--- src/rtl/layer_sequencer.sv ---
// Layer sequencer: walks each layer through a held reset and a run phase, aborts on
// a per-layer timeout, then scans the final FC layer outputs for the argmax digit.
module layer_sequencer #(
    parameter int NUM_LAYERS     = 3,
    parameter int TIMEOUT_CYCLES = 65535,
    parameter int RST_HOLD       = 2
) (
    input  logic                     clk,
    input  logic                     iRst_n,
    input  logic                     start,
    input  logic [NUM_LAYERS-1:0]    layer_done,
    input  logic [NUM_LAYERS-1:0]    layer_overflow,
    input  logic [NUM_LAYERS*11-1:0] layer_rom_addr,
    input  logic [79:0]              fc_out,
    output logic [NUM_LAYERS-1:0]    layer_ena,
    output logic [NUM_LAYERS-1:0]    layer_rst_n,
    output logic [10:0]              rom_addr,
    output logic                     busy,
    output logic                     result_valid,
    output logic [3:0]               result_digit,
    output logic                     overflow,
    output logic                     timeout_err
);

    localparam int LW   = (NUM_LAYERS > 1) ? $clog2(NUM_LAYERS) : 1;
    localparam int CMAX = (TIMEOUT_CYCLES > RST_HOLD) ? TIMEOUT_CYCLES : RST_HOLD;
    localparam int CW   = $clog2(CMAX + 1);

    localparam logic [CW-1:0] C_RST_LAST = CW'(RST_HOLD - 1);
    localparam logic [CW-1:0] C_TO_LAST  = CW'(TIMEOUT_CYCLES - 1);
    localparam logic [LW-1:0] L_LAST     = LW'(NUM_LAYERS - 1);

    typedef enum logic [2:0] {
        S_IDLE   = 3'd0,
        S_LRST   = 3'd1,
        S_LRUN   = 3'd2,
        S_LNEXT  = 3'd3,
        S_ARGMAX = 3'd4,
        S_DONE   = 3'd5,
        S_ERROR  = 3'd6
    } state_t;

    state_t                r_state;
    logic [LW-1:0]         r_l;
    logic [CW-1:0]         r_c;
    logic [3:0]            r_k;
    logic [6:0]            r_best_val;
    logic [3:0]            r_best_idx;
    logic                  r_overflow;
    logic [3:0]            r_result_digit;
    logic [NUM_LAYERS-1:0] r_layer_ena;
    logic [NUM_LAYERS-1:0] r_layer_rst_n;
    logic                  r_busy;
    logic                  r_result_valid;
    logic                  r_timeout_err;

    state_t                w_state_nxt;
    logic [LW-1:0]         w_l_nxt;
    logic [CW-1:0]         w_c_nxt;
    logic [3:0]            w_k_nxt;
    logic [6:0]            w_best_val_nxt;
    logic [3:0]            w_best_idx_nxt;
    logic                  w_overflow_nxt;
    logic [3:0]            w_digit_nxt;
    logic                  w_done_l;
    logic                  w_ovf_l;
    logic [10:0]           w_rom_sel;
    logic [7:0]            w_entry;
    logic [6:0]            w_cand;
    logic [NUM_LAYERS-1:0] w_sel_nxt;
    logic [NUM_LAYERS-1:0] w_ena_nxt;
    logic [NUM_LAYERS-1:0] w_rst_n_nxt;
    logic                  w_busy_nxt;
    logic                  w_valid_nxt;
    logic                  w_timeout_nxt;

    // Select the active layer's inputs and the current fc_out entry with masked ORs.
    always_comb begin
        w_done_l  = 1'b0;
        w_ovf_l   = 1'b0;
        w_rom_sel = 11'd0;
        w_entry   = 8'd0;
        for (int i = 0; i < NUM_LAYERS; i++) begin
            w_done_l  = w_done_l  | (layer_done[i]     & (r_l == LW'(i)));
            w_ovf_l   = w_ovf_l   | (layer_overflow[i] & (r_l == LW'(i)));
            w_rom_sel = w_rom_sel | (layer_rom_addr[11*i +: 11] & {11{r_l == LW'(i)}});
        end
        for (int i = 0; i < 10; i++) begin
            w_entry = w_entry | (fc_out[8*i +: 8] & {8{r_k == 4'(i)}});
        end
        // Negative entries can never win, so they compete as magnitude zero.
        w_cand   = w_entry[7] ? 7'd0 : w_entry[6:0];
        rom_addr = ((r_state == S_LRST) || (r_state == S_LRUN)) ? w_rom_sel : 11'd0;
    end

    // Next-state logic for the sequencer and the argmax scan.
    always_comb begin
        w_state_nxt    = r_state;
        w_l_nxt        = r_l;
        w_c_nxt        = r_c;
        w_k_nxt        = r_k;
        w_best_val_nxt = r_best_val;
        w_best_idx_nxt = r_best_idx;
        w_overflow_nxt = r_overflow;
        w_digit_nxt    = r_result_digit;
        case (r_state)
            S_IDLE, S_DONE, S_ERROR: begin
                if (start) begin
                    w_state_nxt    = S_LRST;
                    w_l_nxt        = {LW{1'b0}};
                    w_c_nxt        = {CW{1'b0}};
                    w_overflow_nxt = 1'b0;
                end else begin
                    w_state_nxt = r_state;
                end
            end
            S_LRST: begin
                if (r_c == C_RST_LAST) begin
                    w_state_nxt = S_LRUN;
                    w_c_nxt     = {CW{1'b0}};
                end else begin
                    w_c_nxt = r_c + CW'(1);
                end
            end
            S_LRUN: begin
                // Done is checked first so it wins over a coincident timeout.
                if (w_done_l) begin
                    w_overflow_nxt = r_overflow | w_ovf_l;
                    w_state_nxt    = S_LNEXT;
                    w_c_nxt        = {CW{1'b0}};
                end else if (r_c == C_TO_LAST) begin
                    w_state_nxt = S_ERROR;
                end else begin
                    w_c_nxt = r_c + CW'(1);
                end
            end
            S_LNEXT: begin
                if (r_l == L_LAST) begin
                    w_state_nxt    = S_ARGMAX;
                    w_k_nxt        = 4'd0;
                    w_best_val_nxt = 7'd0;
                    w_best_idx_nxt = 4'd0;
                end else begin
                    w_state_nxt = S_LRST;
                    w_l_nxt     = r_l + LW'(1);
                    w_c_nxt     = {CW{1'b0}};
                end
            end
            S_ARGMAX: begin
                if (w_cand > r_best_val) begin
                    w_best_val_nxt = w_cand;
                    w_best_idx_nxt = r_k;
                end else begin
                    w_best_val_nxt = r_best_val;
                end
                if (r_k == 4'd9) begin
                    w_state_nxt = S_DONE;
                    w_k_nxt     = 4'd0;
                    w_digit_nxt = w_best_idx_nxt;
                end else begin
                    w_k_nxt = r_k + 4'd1;
                end
            end
            default: begin
                w_state_nxt = S_IDLE;
            end
        endcase
    end

    // Output values decoded from the next state so the outputs can be registered.
    always_comb begin
        for (int i = 0; i < NUM_LAYERS; i++) begin
            w_sel_nxt[i] = (w_l_nxt == LW'(i));
        end
        w_ena_nxt     = {NUM_LAYERS{1'b0}};
        w_rst_n_nxt   = {NUM_LAYERS{1'b1}};
        w_busy_nxt    = 1'b0;
        w_valid_nxt   = 1'b0;
        w_timeout_nxt = 1'b0;
        case (w_state_nxt)
            S_LRST: begin
                w_ena_nxt   = w_sel_nxt;
                w_rst_n_nxt = ~w_sel_nxt;
                w_busy_nxt  = 1'b1;
            end
            S_LRUN: begin
                w_ena_nxt  = w_sel_nxt;
                w_busy_nxt = 1'b1;
            end
            S_LNEXT, S_ARGMAX: begin
                w_busy_nxt = 1'b1;
            end
            S_DONE: begin
                w_valid_nxt = 1'b1;
            end
            S_ERROR: begin
                w_rst_n_nxt   = {NUM_LAYERS{1'b0}};
                w_timeout_nxt = 1'b1;
            end
            default: begin
                w_busy_nxt = 1'b0;
            end
        endcase
    end

    // State and output registers; layers are held in reset while iRst_n is low.
    always_ff @(posedge clk) begin
        if (!iRst_n) begin
            r_state        <= S_IDLE;
            r_l            <= {LW{1'b0}};
            r_c            <= {CW{1'b0}};
            r_k            <= 4'd0;
            r_best_val     <= 7'd0;
            r_best_idx     <= 4'd0;
            r_overflow     <= 1'b0;
            r_result_digit <= 4'd0;
            r_layer_ena    <= {NUM_LAYERS{1'b0}};
            r_layer_rst_n  <= {NUM_LAYERS{1'b0}};
            r_busy         <= 1'b0;
            r_result_valid <= 1'b0;
            r_timeout_err  <= 1'b0;
        end else begin
            r_state        <= w_state_nxt;
            r_l            <= w_l_nxt;
            r_c            <= w_c_nxt;
            r_k            <= w_k_nxt;
            r_best_val     <= w_best_val_nxt;
            r_best_idx     <= w_best_idx_nxt;
            r_overflow     <= w_overflow_nxt;
            r_result_digit <= w_digit_nxt;
            r_layer_ena    <= w_ena_nxt;
            r_layer_rst_n  <= w_rst_n_nxt;
            r_busy         <= w_busy_nxt;
            r_result_valid <= w_valid_nxt;
            r_timeout_err  <= w_timeout_nxt;
        end
    end

    assign layer_ena    = r_layer_ena;
    assign layer_rst_n  = r_layer_rst_n;
    assign busy         = r_busy;
    assign result_valid = r_result_valid;
    assign result_digit = r_result_digit;
    assign overflow     = r_overflow;
    assign timeout_err  = r_timeout_err;

endmodule

--- config.mk ---
export PLATFORM = ihp-sg13g2
export DESIGN_NAME = layer_sequencer
export DESIGN_NICKNAME = d
export VERILOG_FILES = /design/src/rtl/layer_sequencer.sv
export SDC_FILE = /design/constraint.sdc
export NUM_CORES = 1
export LEC_CHECK = 0
export BUFFER_PORTS_ARGS = -buffer_cell sg13g2_buf_4
export CAP_MARGIN = 20
export CORE_MARGIN = 18
export CORE_UTILIZATION = 55
export DETAILED_ROUTE_END_ITERATION = 16
export GPL_ROUTABILITY_DRIVEN = 0
export PLACE_DENSITY_LB_ADDON = 0.08
export SYNTH_ARGS = -nofsm -noshare
export SYNTH_HDL_FRONTEND = slang
export SYNTH_SLANG_ARGS = --single-unit
--- constraint.sdc ---
create_clock -name clk -period 3.9 [get_ports clk]
set_input_delay 0.39 -clock clk [delete_from_list [all_inputs] [get_ports clk]]
set_output_delay 0.39 -clock clk [all_outputs]
set_load 0.01 [all_outputs]
Yosys cells after proc, flatten, opt, wreduce, memory -nomap -nowiden. Cells that the tools add are included.

Register bits: 50. Bits of input ports: 122. Output and inout bits: 25. Word-level logic and storage cells: 136.

Add/subtract/negate cells: 3. $lt $le $gt $ge: 1. Equal/unequal tests: 33. Muxes and demuxes: 33. Bitwise operators: 36. Reduce and logical (&&, ||, !) cells: 17.

Operator list (number): $and 8x8->8 (10); $mux 16 (5); $or 8x8->8 (9); $pmux 16 s4 (1); $and 11x11->11 (3); $or 11x11->11 (2); $mux 7 (3); $eq 3x3->1 const B (6); $mux 3 (6); $add 16x1->16 const B (1); $eq 16x1->1 const B (1); $eq 16x16->1 const B (1); $eq 4x3->1 const B (4); $pmux 4 s2 (2); $pmux 3 s5 (1); $pmux 7 s2 (1); $eq 3x2->1 const B (4); $mux 4 (3); $mux 11 (1); $ne 2x2->1 const B (5); $eq 4x2->1 const B (2); $eq 4x4->1 const B (2); $gt 7x7->1 (1); $and 1x1->1 (6); 26 further kinds (43).

Longest topological paths before layout. Gate-level depths: netlist of the first run.

Depth in word-level cells: 15. Mapped depth: 16. Depth with buffers taken out: 10.

Least setup slack after synthesis of the first run. No wires, ideal clock.

Path kind: input port to flip-flop. Start: input port start. End: register r_c[10]. Setup time: 124 ps. Data arrival time: 1785 ps. Required time: 3776 ps. Slack: 1992 ps. Stages: 12. Buffers on the path: 2. Cells stage by stage: buf_1 a21oi_1 o21ai_1 nand2_1 nor4_2 and3_1 buf_2 and3_1 nand3_1 nor3_1 xnor2_1 nor2_1.

Cells in the longest elaborated chain, start to end: 2.

Ends and longest elaborated chain: start: declaration (RTL line 10) `input logic start,`; $ne 2x2->1 (no source line); $reduce_and 4->1 (no source line); end signal: assignment (RTL line 211) `r_c <= {CW{1'b0}};`; end signal: assignment (RTL line 225) `r_c <= w_c_nxt;`; end: declaration (RTL line 45) `logic [CW-1:0] r_c;`.

No other way between the ends. A chain may end at the register's enable or synchronous reset.

Final worst setup path of the first run.
Start: register r_k[2]. End: register r_best_val[5].

Cells in the longest elaborated chain, start to end: 15. Elaborated cells on any way between the ends: 35. Those cells by class: order compare: 1; eq/ne: 10; mux: 3; bitwise: 19; reduce/logical: 2.

Ends and longest elaborated chain: start: declaration (RTL line 46) `logic [3:0] r_k;`; start signal: assignment (RTL line 226) `r_k <= w_k_nxt;`; $eq 4x1->1 or $logic_not 4->1 (tied branches) (RTL line 89) `w_entry = w_entry | (fc_out[8*i +: 8] & {8{r_k == 4'(i)}});`; $and 8x8->8 (RTL line 89); $or 8x8->8 (8 in series) (RTL line 89); $or 8x8->8 (*) (RTL line 89); $mux 7 (*) (RTL line 92) `w_cand = w_entry[7] ? 7'd0 : w_entry[6:0];`; $gt 7x7->1 (RTL line 150) `if (w_cand > r_best_val) begin`; $ne 2x2->1 (no source line); $reduce_and 3->1 (no source line); end signal: assignment (RTL line 227) `r_best_val <= w_best_val_nxt;`; end: declaration (RTL line 47) `logic [6:0] r_best_val;`.

Every way passes the cells marked *; elsewhere a longest branch is shown, timed or not. The select of a mux whose other input is x is not followed.

==> results of run 1 <==
==> final cells by class <==
class                           instances  area, sq um
Timing Repair Buffer                  184         2400
Sequential cell                        50         2450
Tie cell                               50          363
Clock inverter                          6         32.7
Multi-Input combinational cell        428         4350
Fill cell                             612         3340
Clock buffer                            9          131
Inverter                               21          114
==> metal layers <==
metal,wire length [microns],track usage (%),vias to the layer above
Metal1,-,-,2292
Metal4,871,0.0586,2
Metal3,7930,15.8,189
Metal5,1,0,-
Metal2,9650,28.8,1975
==> cell usage after synthesis <==
cell,n,area share (%)
buf_2,8,0.97
buf_4,5,0.97
nand3_1,39,4.7
nand2_2,1,0.15
a21oi_1,36,4.4
nand3b_1,8,1.4
buf_16,2,1.2
nor2b_2,2,0.34
a21o_1,10,1.7
or4_1,4,0.77
inv_1,21,1.5
nor4_1,14,2.0
buf_8,9,2.8
and2_2,3,0.44
nor2b_1,19,2.3
and3_1,11,1.9
or3_1,1,0.17
or2_1,6,0.73
nor3_1,10,1.2
a22oi_1,24,3.5
nand4_1,2,0.29
tiehi,1,0.097
dfrbpq_1,50,33
nor3_2,1,0.22
nor4_2,2,0.58
nand2b_1,9,1.1
o21ai_1,32,3.9
and4_1,4,0.77
and2_1,26,3.1
a221oi_1,11,2.1
xor2_1,6,1.2
nor2_1,62,6.0
xnor2_1,15,2.9
nand2_1,46,4.4
mux2_1,24,5.8
buf_1,19,1.8
==> metrics by stage <==
step                      instance area [sq um]  hold WS [ns]  cells
after floorplan                            7860         0.272    592
after global placement                     9670         0.285    733
after detailed placement                   9670         0.288    733
after CTS                                  9840         0.303    748
after global routing                       9840         0.318    748
final                                      9840         0.297    748
==> where the power goes <==
part / internal (mW) / total, mW / switching, mW
logic: 0.109 / 0.192 / 0.0831
clock network: 0.0898 / 0.208 / 0.118
registers: 0.701 / 0.706 / 0.00440
==> worst max-delay path, delay by kind of cell (launching register included) <==
| family | cells | cell delay (ns) |
|---|---|---|
| buf+inv | 4 | 0.76 |
| simple gates | 5 | 0.94 |
| compound gates | 4 | 0.35 |
| mux | 1 | 0.21 |
| flops | 1 | 0.20 |
==> cell usage in the layout, fill, tap and decap left out, drive strengths merged, types with 24 or more instances in the layout <==
| cell | netlist | final |
|---|---|---|
| buf | 43 | 193 |
| nor2 | 62 | 62 |
| dfrbpq | 50 | 50 |
| tiehi | 1 | 50 |
| nand2 | 47 | 47 |
| nand3 | 39 | 39 |
| a21oi | 36 | 36 |
| o21ai | 32 | 32 |
| and2 | 29 | 29 |
| inv | 21 | 27 |
| mux2 | 24 | 24 |
| a22oi | 24 | 24 |
==> final timing paths <==
path / from / to / slack, ns / cells past startpoint
max: r_k[2] / r_best_val[5] / 1.31 / 14
min: result_digit[2] / result_digit[2] / 0.30 / 2
max reg2reg: r_k[2] / r_best_val[5] / 1.31 / 14
min reg2reg: result_digit[2] / result_digit[2] / 0.30 / 2
==> cells by family after synthesis <==
family	share of synthesized area (%)
AND/OR/NAND/NOR	32.6
AO/OA/AOI/OAI	15.5
buffers and inverters	9.33
flip-flops	32.6
multiplexers	5.80
XOR/XNOR	4.06
other	0.0967
==> state kept, by name, summed over array words and instances (netlist names), 2 cells and up <==
register,cells
layer_rst_n,3
layer_ena,3
r_l,2
r_k,4
r_c,16
r_best_idx,4
result_digit,4
r_best_val,7
r_state,3
==> flow_summary.yaml, run 1 <==
outcome:
  outcome: "finished, final reports clean"
sta:
  drv_fanout: 0
  rsz0062_at_grt: "false"
  fmax_mhz: 386
  tns_ns: 0
  layout_min_cycle_time_ns: 2.59
  fin_skew_ns: 0.00684
  final-setup-viol-count: 0
  layout_setup_ws_ns: 1.31
  final_hold_viol_count: 0
  slew-limit-headroom_pct: 84.2
  final_max_slew_viol_count: 0
  fin_crit_sh_pct: 66.4
  worst_pin_slew_ns: 0.397
worst_setup_path:
  crit_arrival_ns: 2.71
  path_cells: "buf_1, buf_1, mux2_1, and3_1, a221oi_1, and3_1, buf_1, o21ai_1, nor4_1, or4_1, a21oi_1, nor3_2, buf_1, o21ai_1"
  crit_top_cell: "buf_1"
  critPathKind: "flip-flop to flip-flop"
  path_max_fanout: 8
  slowest_delay_ns: 0.26
  setup.worst_path.start_class: "flip-flop"
  required_ns: 4.02
  cp_slowest_cell: "and3_1"
  end_kind: "flip-flop"
placement:
  hpwl_microns: 15700
  port_buffers: 146
  place_ws_ns: 1.37
floorplanning:
  core_area_sq_mm: 0.0132
  fp.dieH_microns: 153
  die_area_sq_mm: 0.0234
  num_tap_cells: 0
  die_width_microns: 153
  num_io_pins: 147
  num_rows: 30
  start_util_pct: 57.0
routing:
  routedWlPerCell_microns: 24.7
  routed_wl_microns: 18500
  drc: 0
  viasPerCell: 5.96
  drtPass1Iterations: 5
  vias: 4458
  drt_iter0_markers: 302
  ant_nets: 0
synth:
  synth.avg_cell_area_sq_um: 13.8
  postSynthCellCount: 543
  yosysWarnings: 1
  synth_area_sq_mm: 0.00751
  synth_cell_type_count: 36
  ys_ff_latch: 50
  ys_seq_area_share_pct: 32.6
global_routing:
  gr-total-overflow: 0
  antenna_found_initial: 0
  grt.total_usage_pct: 10.8
  grt_max_degree: 9
  grt_pass1_wl_microns: 29100
  grt_pass1_vias: 4432
power:
  vdd_drop_max_v: 0.00195
  p_per_area_mw_per_mm2: 112
  power_mw: 1.11
  p_leak_nw: 276
cts:
  cts.clk_slew.worst_paths_ns: 0.05
  cts_root_buffer: "buf_4"
  cts_buffer_depth: 2
  cts_tree: "built"
  cts.sinks: 50
  postCtsSetupBuffers: 0
  cts-resized-gates: 0
  htree_levels: 3
  ctsHoldBuffers: 0
  clk_latency_ns: 0.24
  cts_buffers: 9
job:
  cap_violations: 0
layout:
  insertedDiodeCount: 0
  drive_gt1_share_pct: 21.9
  nets: 866
  area_growth_pct: 31.0
  post-route-util_pct: 74.7
worst_hold_path:
  min_path_type: "flip-flop to flip-flop"
(Power assumes the default switching activity.)
==> run 2, diff against run 1 <==
--- a/config.mk
+++ b/config.mk
@@ -5,10 +5,11 @@
 export SDC_FILE = /design/constraint.sdc
 export NUM_CORES = 1
 export LEC_CHECK = 0
+export ABC_AREA = 1
 export BUFFER_PORTS_ARGS = -buffer_cell sg13g2_buf_4
 export CAP_MARGIN = 20
 export CORE_MARGIN = 18
-export CORE_UTILIZATION = 55
+export CORE_UTILIZATION = 48
 export DETAILED_ROUTE_END_ITERATION = 16
 export GPL_ROUTABILITY_DRIVEN = 0
 export PLACE_DENSITY_LB_ADDON = 0.08
==> constraint.sdc (replaced) <==
create_clock -name clk -period 2.27 [get_ports clk]
set_input_delay 0.227 -clock clk [delete_from_list [all_inputs] [get_ports clk]]
set_output_delay 0.227 -clock clk [all_outputs]
set_load 0.01 [all_outputs]
==> run 2 against run 1 <==
Compared with the run above:
- combinational power rose to 2.8 times the previous value
- register-to-register slack got worse by 1.1 ns
- flip-flop and latch count is the same
- first-iteration DRC count shrank 12%
- clock-buffer cell count is the same
==> flow_summary.yaml, run 2 <==
synth:
  synth_area_sq_mm: 0.00724
  synth_common_cells: "nand2_1, nand3_1, nor2_1, a21oi_1, dfrbpq_1"
  synthFlopType: "dfrbpq_1"
  yosysMostFrequentCell: "nand2_1"
  ys_ff_latch: 50
  postSynthCellCount: 588
  synth_cell_type_count: 33
  synthTopCellsByArea: "dfrbpq_1, nand3_1, nand2_1"
  ys_seq_area_share_pct: 33.8
  yosysTopAreaCellShare_pct: 33.8
  synth_top_cell_by_area: "dfrbpq_1"
  yosysWarnings: 1
  synth.avg_cell_area_sq_um: 12.3
sta:
  final_max_slew_viol_count: 0
  rsz0062_at_grt: "false"
  slew-limit-headroom_pct: 87.3
  final-setup-viol-count: 0
  worst_pin_slew_ns: 0.317
  fin_skew_ns: 0.00459
  fin_crit_sh_pct: 90.4
  drv_fanout: 0
  final_hold_viol_count: 0
  tns_ns: 0
  layout_min_cycle_time_ns: 2.05
  fmax_mhz: 487
worst_hold_path:
  min_path_type: "input pin to flip-flop"
routing:
  wl_metal2_microns: 10000
  route.metal4.wl_microns: 496
  drc: 0
  routed_wl_microns: 17800
  routedWlPerCell_microns: 21.8
  drtPass1Iterations: 4
  viasPerCell: 5.47
  routed-wl-metal3_microns: 7250
  ant_nets: 0
  vias: 4461
  drt_iter0_markers: 267
worst_setup_path:
  path_max_fanout: 8
  critPathKind: "flip-flop to flip-flop"
  required_ns: 2.38
  setup.worst_path.start_class: "flip-flop"
  crit_arrival_ns: 2.16
  end_kind: "flip-flop"
layout:
  largest_register: "r_c"
  largest_register_ff_count: 16
  drive_gt1_share_pct: 26.0
  nets: 934
  insertedDiodeCount: 0
  area_growth_pct: 35.2
  final_common_cell: "buf_4"
  top_regs: "r_c x16, r_best_val x7"
  layout_common_cells: "buf_4, nand2_1, nand3_1, nor2_1, inv_1"
cts:
  cts_buffers: 9
  cts_tree: "built"
  clk_latency_ns: 0.23
  cts.sinks: 50
  cts.clk_slew.worst_paths_ns: 0.05
  cts_root_buffer: "buf_4"
  htree_levels: 3
  ctsHoldBuffers: 0
  cts_buffer_depth: 2
outcome:
  outcome: "finished, final reports clean"
power:
  netSwitchingPower_uw: 494
  p_leak_nw: 367
  p_per_area_mw_per_mm2: 220
  netSwitchingFraction_pct: 22.9
  seqPwrFrac_pct: 58.7
  vdd_drop_max_v: 0.00872
  comb_power_share_pct: 25.1
  clock_power_share_pct: 16.1
  p_int_mw: 1.66
  power_mw: 2.16
global_routing:
  grt_pass1_vias: 4445
  gr-total-overflow: 0
  grt_max_degree: 9
  grt_pass1_wl_microns: 28600
  antenna_found_initial: 0
  grt.total_usage_pct: 9.55
floorplanning:
  num_tap_cells: 0
  die_area_sq_mm: 0.0252
  fp.dieH_microns: 159
  start_util_pct: 48.9
  core_area_sq_mm: 0.0148
  die_width_microns: 159
  num_io_pins: 147
  num_rows: 32
placement:
  port_buffers: 146
  hpwl_microns: 15300
job:
  cap_violations: 0
## run 2: cell count changes after synthesis, sizes merged, moves of 11 or more
| cell | change |
|---|---|
| and2 | -24 |
| a22oi | -11 |
| nor4 | -13 |
| and3 | -11 |
| buf | -15 |
| nand3 | +58 |
| nand2 | +86 |
| nor2 | +11 |
| mux2 | -24 |
| inv | +33 |
| a21oi | +17 |
## run 2: cell families (layout without fill, tap and decap cells)
| family | Yosys count | after routing | synth area share (%) |
|---|---|---|---|
| simple gates | 350 | 350 | 41.0 |
| compound gates | 99 | 99 | 13.2 |
| buf+inv | 82 | 261 | 10.7 |
| other cells | 1 | 50 | 0.100 |
| xor+xnor | 6 | 6 | 1.20 |
| flops | 50 | 50 | 33.8 |
## run 2: metal layers
layer	global-route usage (%)	vias up	part of all wire, %
Metal1	-	2384	-
Metal2	25.5	1972	56
Metal3	14.1	105	41
Metal4	0	0	2.8
Metal5	0	-	0
## run 2: power by group through the flow
stage	Combinational, mW	Clock (mW)	Sequential (mW)
global placement	0.535	0	1.28
global route	0.601	0.390	1.27
detailed placement	0.541	0	1.28
CTS	0.544	0.359	1.27
floorplan	0.312	0	1.28
finish	0.542	0.348	1.27
## run 2: final timing paths
path,from,end,depth (start not counted),slack (ns)
worst max-delay path,r_k[2],r_best_val[1],21,0.22
worst min-delay path,iRst_n,r_l[1],2,0.18
worst max register to register,r_k[2],r_best_val[1],21,0.22
worst min register to register,r_c[8],r_c[8],2,0.31
## run 2: cell type report
cell class,instances,area [sq um]
Sequential cell,50,2450
Fill cell,823,5010
Multi-Input combinational cell,455,4020
Tie cell,50,363
Clock buffer,9,131
Inverter,54,319
Clock inverter,6,32.7
Timing Repair Buffer,192,2480
## run 2: per-stage QoR
step | instance area (sq um) | setup slack (ns) | hold WS (ns) | cells | utilization [%]
2_1_floorplan | 7600 | 0.643 | 0.272 | 637 | -
3_3_place_gp | 9560 | 0.229 | 0.289 | 795 | 64.6
3_5_place_dp | 9560 | 0.143 | 0.297 | 795 | 64.6
4_1_cts | 9720 | 0.122 | 0.176 | 810 | 65.7
5_1_grt | 9790 | 0.00139 | 0.165 | 816 | 66.1
6_report | 9790 | 0.218 | 0.180 | 816 | 66.1
## run 2: what timing repair did
action	in CTS	in global routing
endpoints found under the setup margin	0	13
setup buffers	0	6
resized for setup	0	11
## run 2: worst max-delay path, cell delays in order (launching register included)
cell	delay, ns
dfrbpq_1	0.24
buf_2	0.14
inv_8	0.03
nor2_2	0.14
buf_2	0.15
nand3_1	0.07
nand3_1	0.06
nor2_1	0.05
nand2_1	0.11
nand2_2	0.08
nand2b_1	0.05
nand2_1	0.06
nand2_2	0.05
nor2_1	0.04
nor2b_1	0.07
nand2_2	0.11
nand3_1	0.07
nand2_2	0.11
buf_2	0.15
nand2_1	0.05
nand2_1	0.06
nor2_1	0.06
==> run 3, diff against run 2 <==
--- a/config.mk
+++ b/config.mk
@@ -13,6 +13,7 @@
 export DETAILED_ROUTE_END_ITERATION = 16
 export GPL_ROUTABILITY_DRIVEN = 0
 export PLACE_DENSITY_LB_ADDON = 0.08
+export REMOVE_ABC_BUFFERS = 1
 export SYNTH_ARGS = -nofsm -noshare
 export SYNTH_HDL_FRONTEND = slang
 export SYNTH_SLANG_ARGS = --single-unit
==> run 3 against run 2 <==
Compared with the run above:
- sequential power hardly changed
- worst setup slack worse by 0.0090 ns
- hold slack worse by 0.0036 ns
- fmax is 0.44% lower
- core utilization is 0.098 points lower
- final cell count is 0.25% lower
- non-clock buffer count is 2 lower
- final area is 0.15% lower
- register-to-register slack hardly changed
- critical path type unchanged
- largest cell class unchanged
==> flow_summary.yaml, run 3 (synthesis results as in run 2) <==
sta:
  fin_crit_sh_pct: 90.8
  layout_min_cycle_time_ns: 2.06
  fin_skew_ns: 0.00774
  final_max_slew_viol_count: 0
  tns_ns: 0
  final_hold_viol_count: 0
  worst_pin_slew_ns: 0.358
  final-setup-viol-count: 0
  slew-limit-headroom_pct: 85.7
  fmax_mhz: 485
  rsz0062_at_grt: "false"
  drv_fanout: 0
layout:
  drive_gt1_share_pct: 26.0
  area_growth_pct: 35.0
  largest_register_ff_count: 16
  final_common_cell: "buf_4"
  seq_area_sq_mm: 0.00245
  multi_input_area_sq_mm: 0.00402
  final_cells: 814
  nets: 932
  layout_common_cells: "buf_4, nand2_1, nand3_1, nor2_1, inv_1"
  largest_register: "r_c"
  insertedDiodeCount: 0
  top_regs: "r_c x16, r_best_val x7"
  fillCellCount: 799
routing:
  ant_nets: 0
  vias: 4464
  viasPerCell: 5.48
  route.metal4.wl_microns: 706
  routed-wl-metal3_microns: 6400
  drtPass1Iterations: 4
  wl_metal2_microns: 10700
  drc: 0
  routedWlPerCell_microns: 21.9
  routed_wl_microns: 17800
  drt_iter0_markers: 268
worst_setup_path:
  slowest_delay_ns: 0.25
  path_cells: "inv_8, nor2_2, buf_1, nand3_1, nand2_1, nor2_1, nand2_1, nor2b_2, buf_1, a21oi_1, nor2_1, nand2_1, nor2_2, nand2_2, nand2_2, nand3_1, nand2_2, buf_2, nor2_1, nor2_2"
  cp_slowest_cell: "dfrbpq_2"
  required_ns: 2.38
  rr_startpoint: "r_k[2]"
  path_max_fanout: 8
  setup.worst_path.start_class: "flip-flop"
  end_kind: "flip-flop"
  rrSetupSlack_ns: 0.21
  rr_worst_depth: 20
  crit_path_start: "r_k[2]"
  critPathKind: "flip-flop to flip-flop"
  r2r_end: "r_best_val[6]"
  crit_arrival_ns: 2.17
  endpoint: "r_best_val[6]"
cts:
  htree_levels: 3
  cts_root_buffer: "buf_4"
  cts_buffers: 9
  clk_latency_ns: 0.23
  cts.clk_slew.worst_paths_ns: 0.05
  cts_buffer_depth: 2
  cts.sinks: 50
  cts_tree: "built"
floorplanning:
  start_util_pct: 48.9
  fp.dieH_microns: 159
  die_width_microns: 159
  num_rows: 32
  die_area_sq_mm: 0.0252
  core_area_sq_mm: 0.0148
  num_io_pins: 147
  num_tap_cells: 0
power:
  netSwitchingFraction_pct: 23.2
  p_int_mw: 1.66
  seqPwrFrac_pct: 58.5
  vdd_drop_max_v: 0.00376
  p_leak_nw: 373
  p_per_area_mw_per_mm2: 221
  clock_power_share_pct: 16.2
  netSwitchingPower_uw: 502
  power_mw: 2.16
  comb_power_share_pct: 25.3
placement:
  port_buffers: 146
  dpl.cell_count: 795
  hpwl_microns: 15300
global_routing:
  grt_pass1_vias: 4419
  grt_pass1_wl_microns: 28700
  grt.total_usage_pct: 9.50
  antenna_found_initial: 0
  gr-total-overflow: 0
  grt_max_degree: 9
outcome:
  outcome: "finished, final reports clean"
worst_hold_path:
  min_path_type: "input pin to flip-flop"
job:
  cap_violations: 0
run 3: changes by cell type in the layout (fill, tap and decap cells not counted), sizes merged:
| cell | delta |
|---|---|
| buf | -2 |
run 3: power by group through the flow:
| stage | sequential, mW | combinational (mW) | clock [mW] |
|---|---|---|---|
| 2_1_floorplan | 1.28 | 0.258 | 0 |
| 3_3_place_gp | 1.28 | 0.534 | 0 |
| 3_5_place_dp | 1.28 | 0.545 | 0 |
| 4_1_cts | 1.27 | 0.546 | 0.366 |
| 5_1_grt | 1.27 | 0.602 | 0.399 |
| 6_report | 1.27 | 0.548 | 0.351 |
run 3: worst min path at each step:
| stage | from | end | slack (ns) | depth (start not counted) |
|---|---|---|---|---|
| 6_report | iRst_n | r_best_val[5] | 0.18 | 3 |
| 5_1_grt | iRst_n | r_best_val[5] | 0.16 | 3 |
| 4_1_cts | iRst_n | r_best_val[5] | 0.17 | 3 |
| 3_5_place_dp | r_c[3] | r_c[3] | 0.30 | 2 |
| 3_3_place_gp | r_c[3] | r_c[3] | 0.29 | 2 |
| 2_1_floorplan | r_c[3] | r_c[3] | 0.27 | 2 |
run 3: layout make-up:
class	instances	area share [%]
Clock buffer	9	1.34
Clock inverter	6	0.334
Inverter	54	3.27
Multi-Input combinational cell	455	41.1
Sequential cell	50	25.1
Tie cell	50	3.71
Timing Repair Buffer	190	25.1
run 3: per-layer routing:
layer	track usage [%]	vias to the layer above	share of wire (%)
Metal1	-	2381	-
Metal2	27.1	1952	60
Metal4	0.143	0	4.0
Metal5	0	-	0
Metal3	12.6	131	36
run 3: timing repair:
action | CTS | global route
endpoints found under the setup margin | 0 | 15
gates resized for setup | 0 | 8
setup buffers | 0 | 4
hold buffers | 0 | 0
run 3: stage by stage:
step / setup WS, ns / utilization, % / area (sq um) / hold slack (ns)
after floorplan: 0.141 / - / 7150 / 0.272
after global placement: 0.215 / 64.6 / 9570 / 0.290
after detailed placement: 0.115 / 64.6 / 9570 / 0.297
after CTS: 0.0893 / 65.7 / 9730 / 0.166
after global routing: 0.00589 / 66.0 / 9780 / 0.157
final: 0.209 / 66.0 / 9780 / 0.176
run 3: worst max-delay path, delay by kind of cell (launching register included):
family	cells	cell delay [ns]
buffers and inverters	4	0.45
and+or+nand+nor	15	1.13
AOI/OAI and AO/OA	1	0.11
DFF	1	0.25
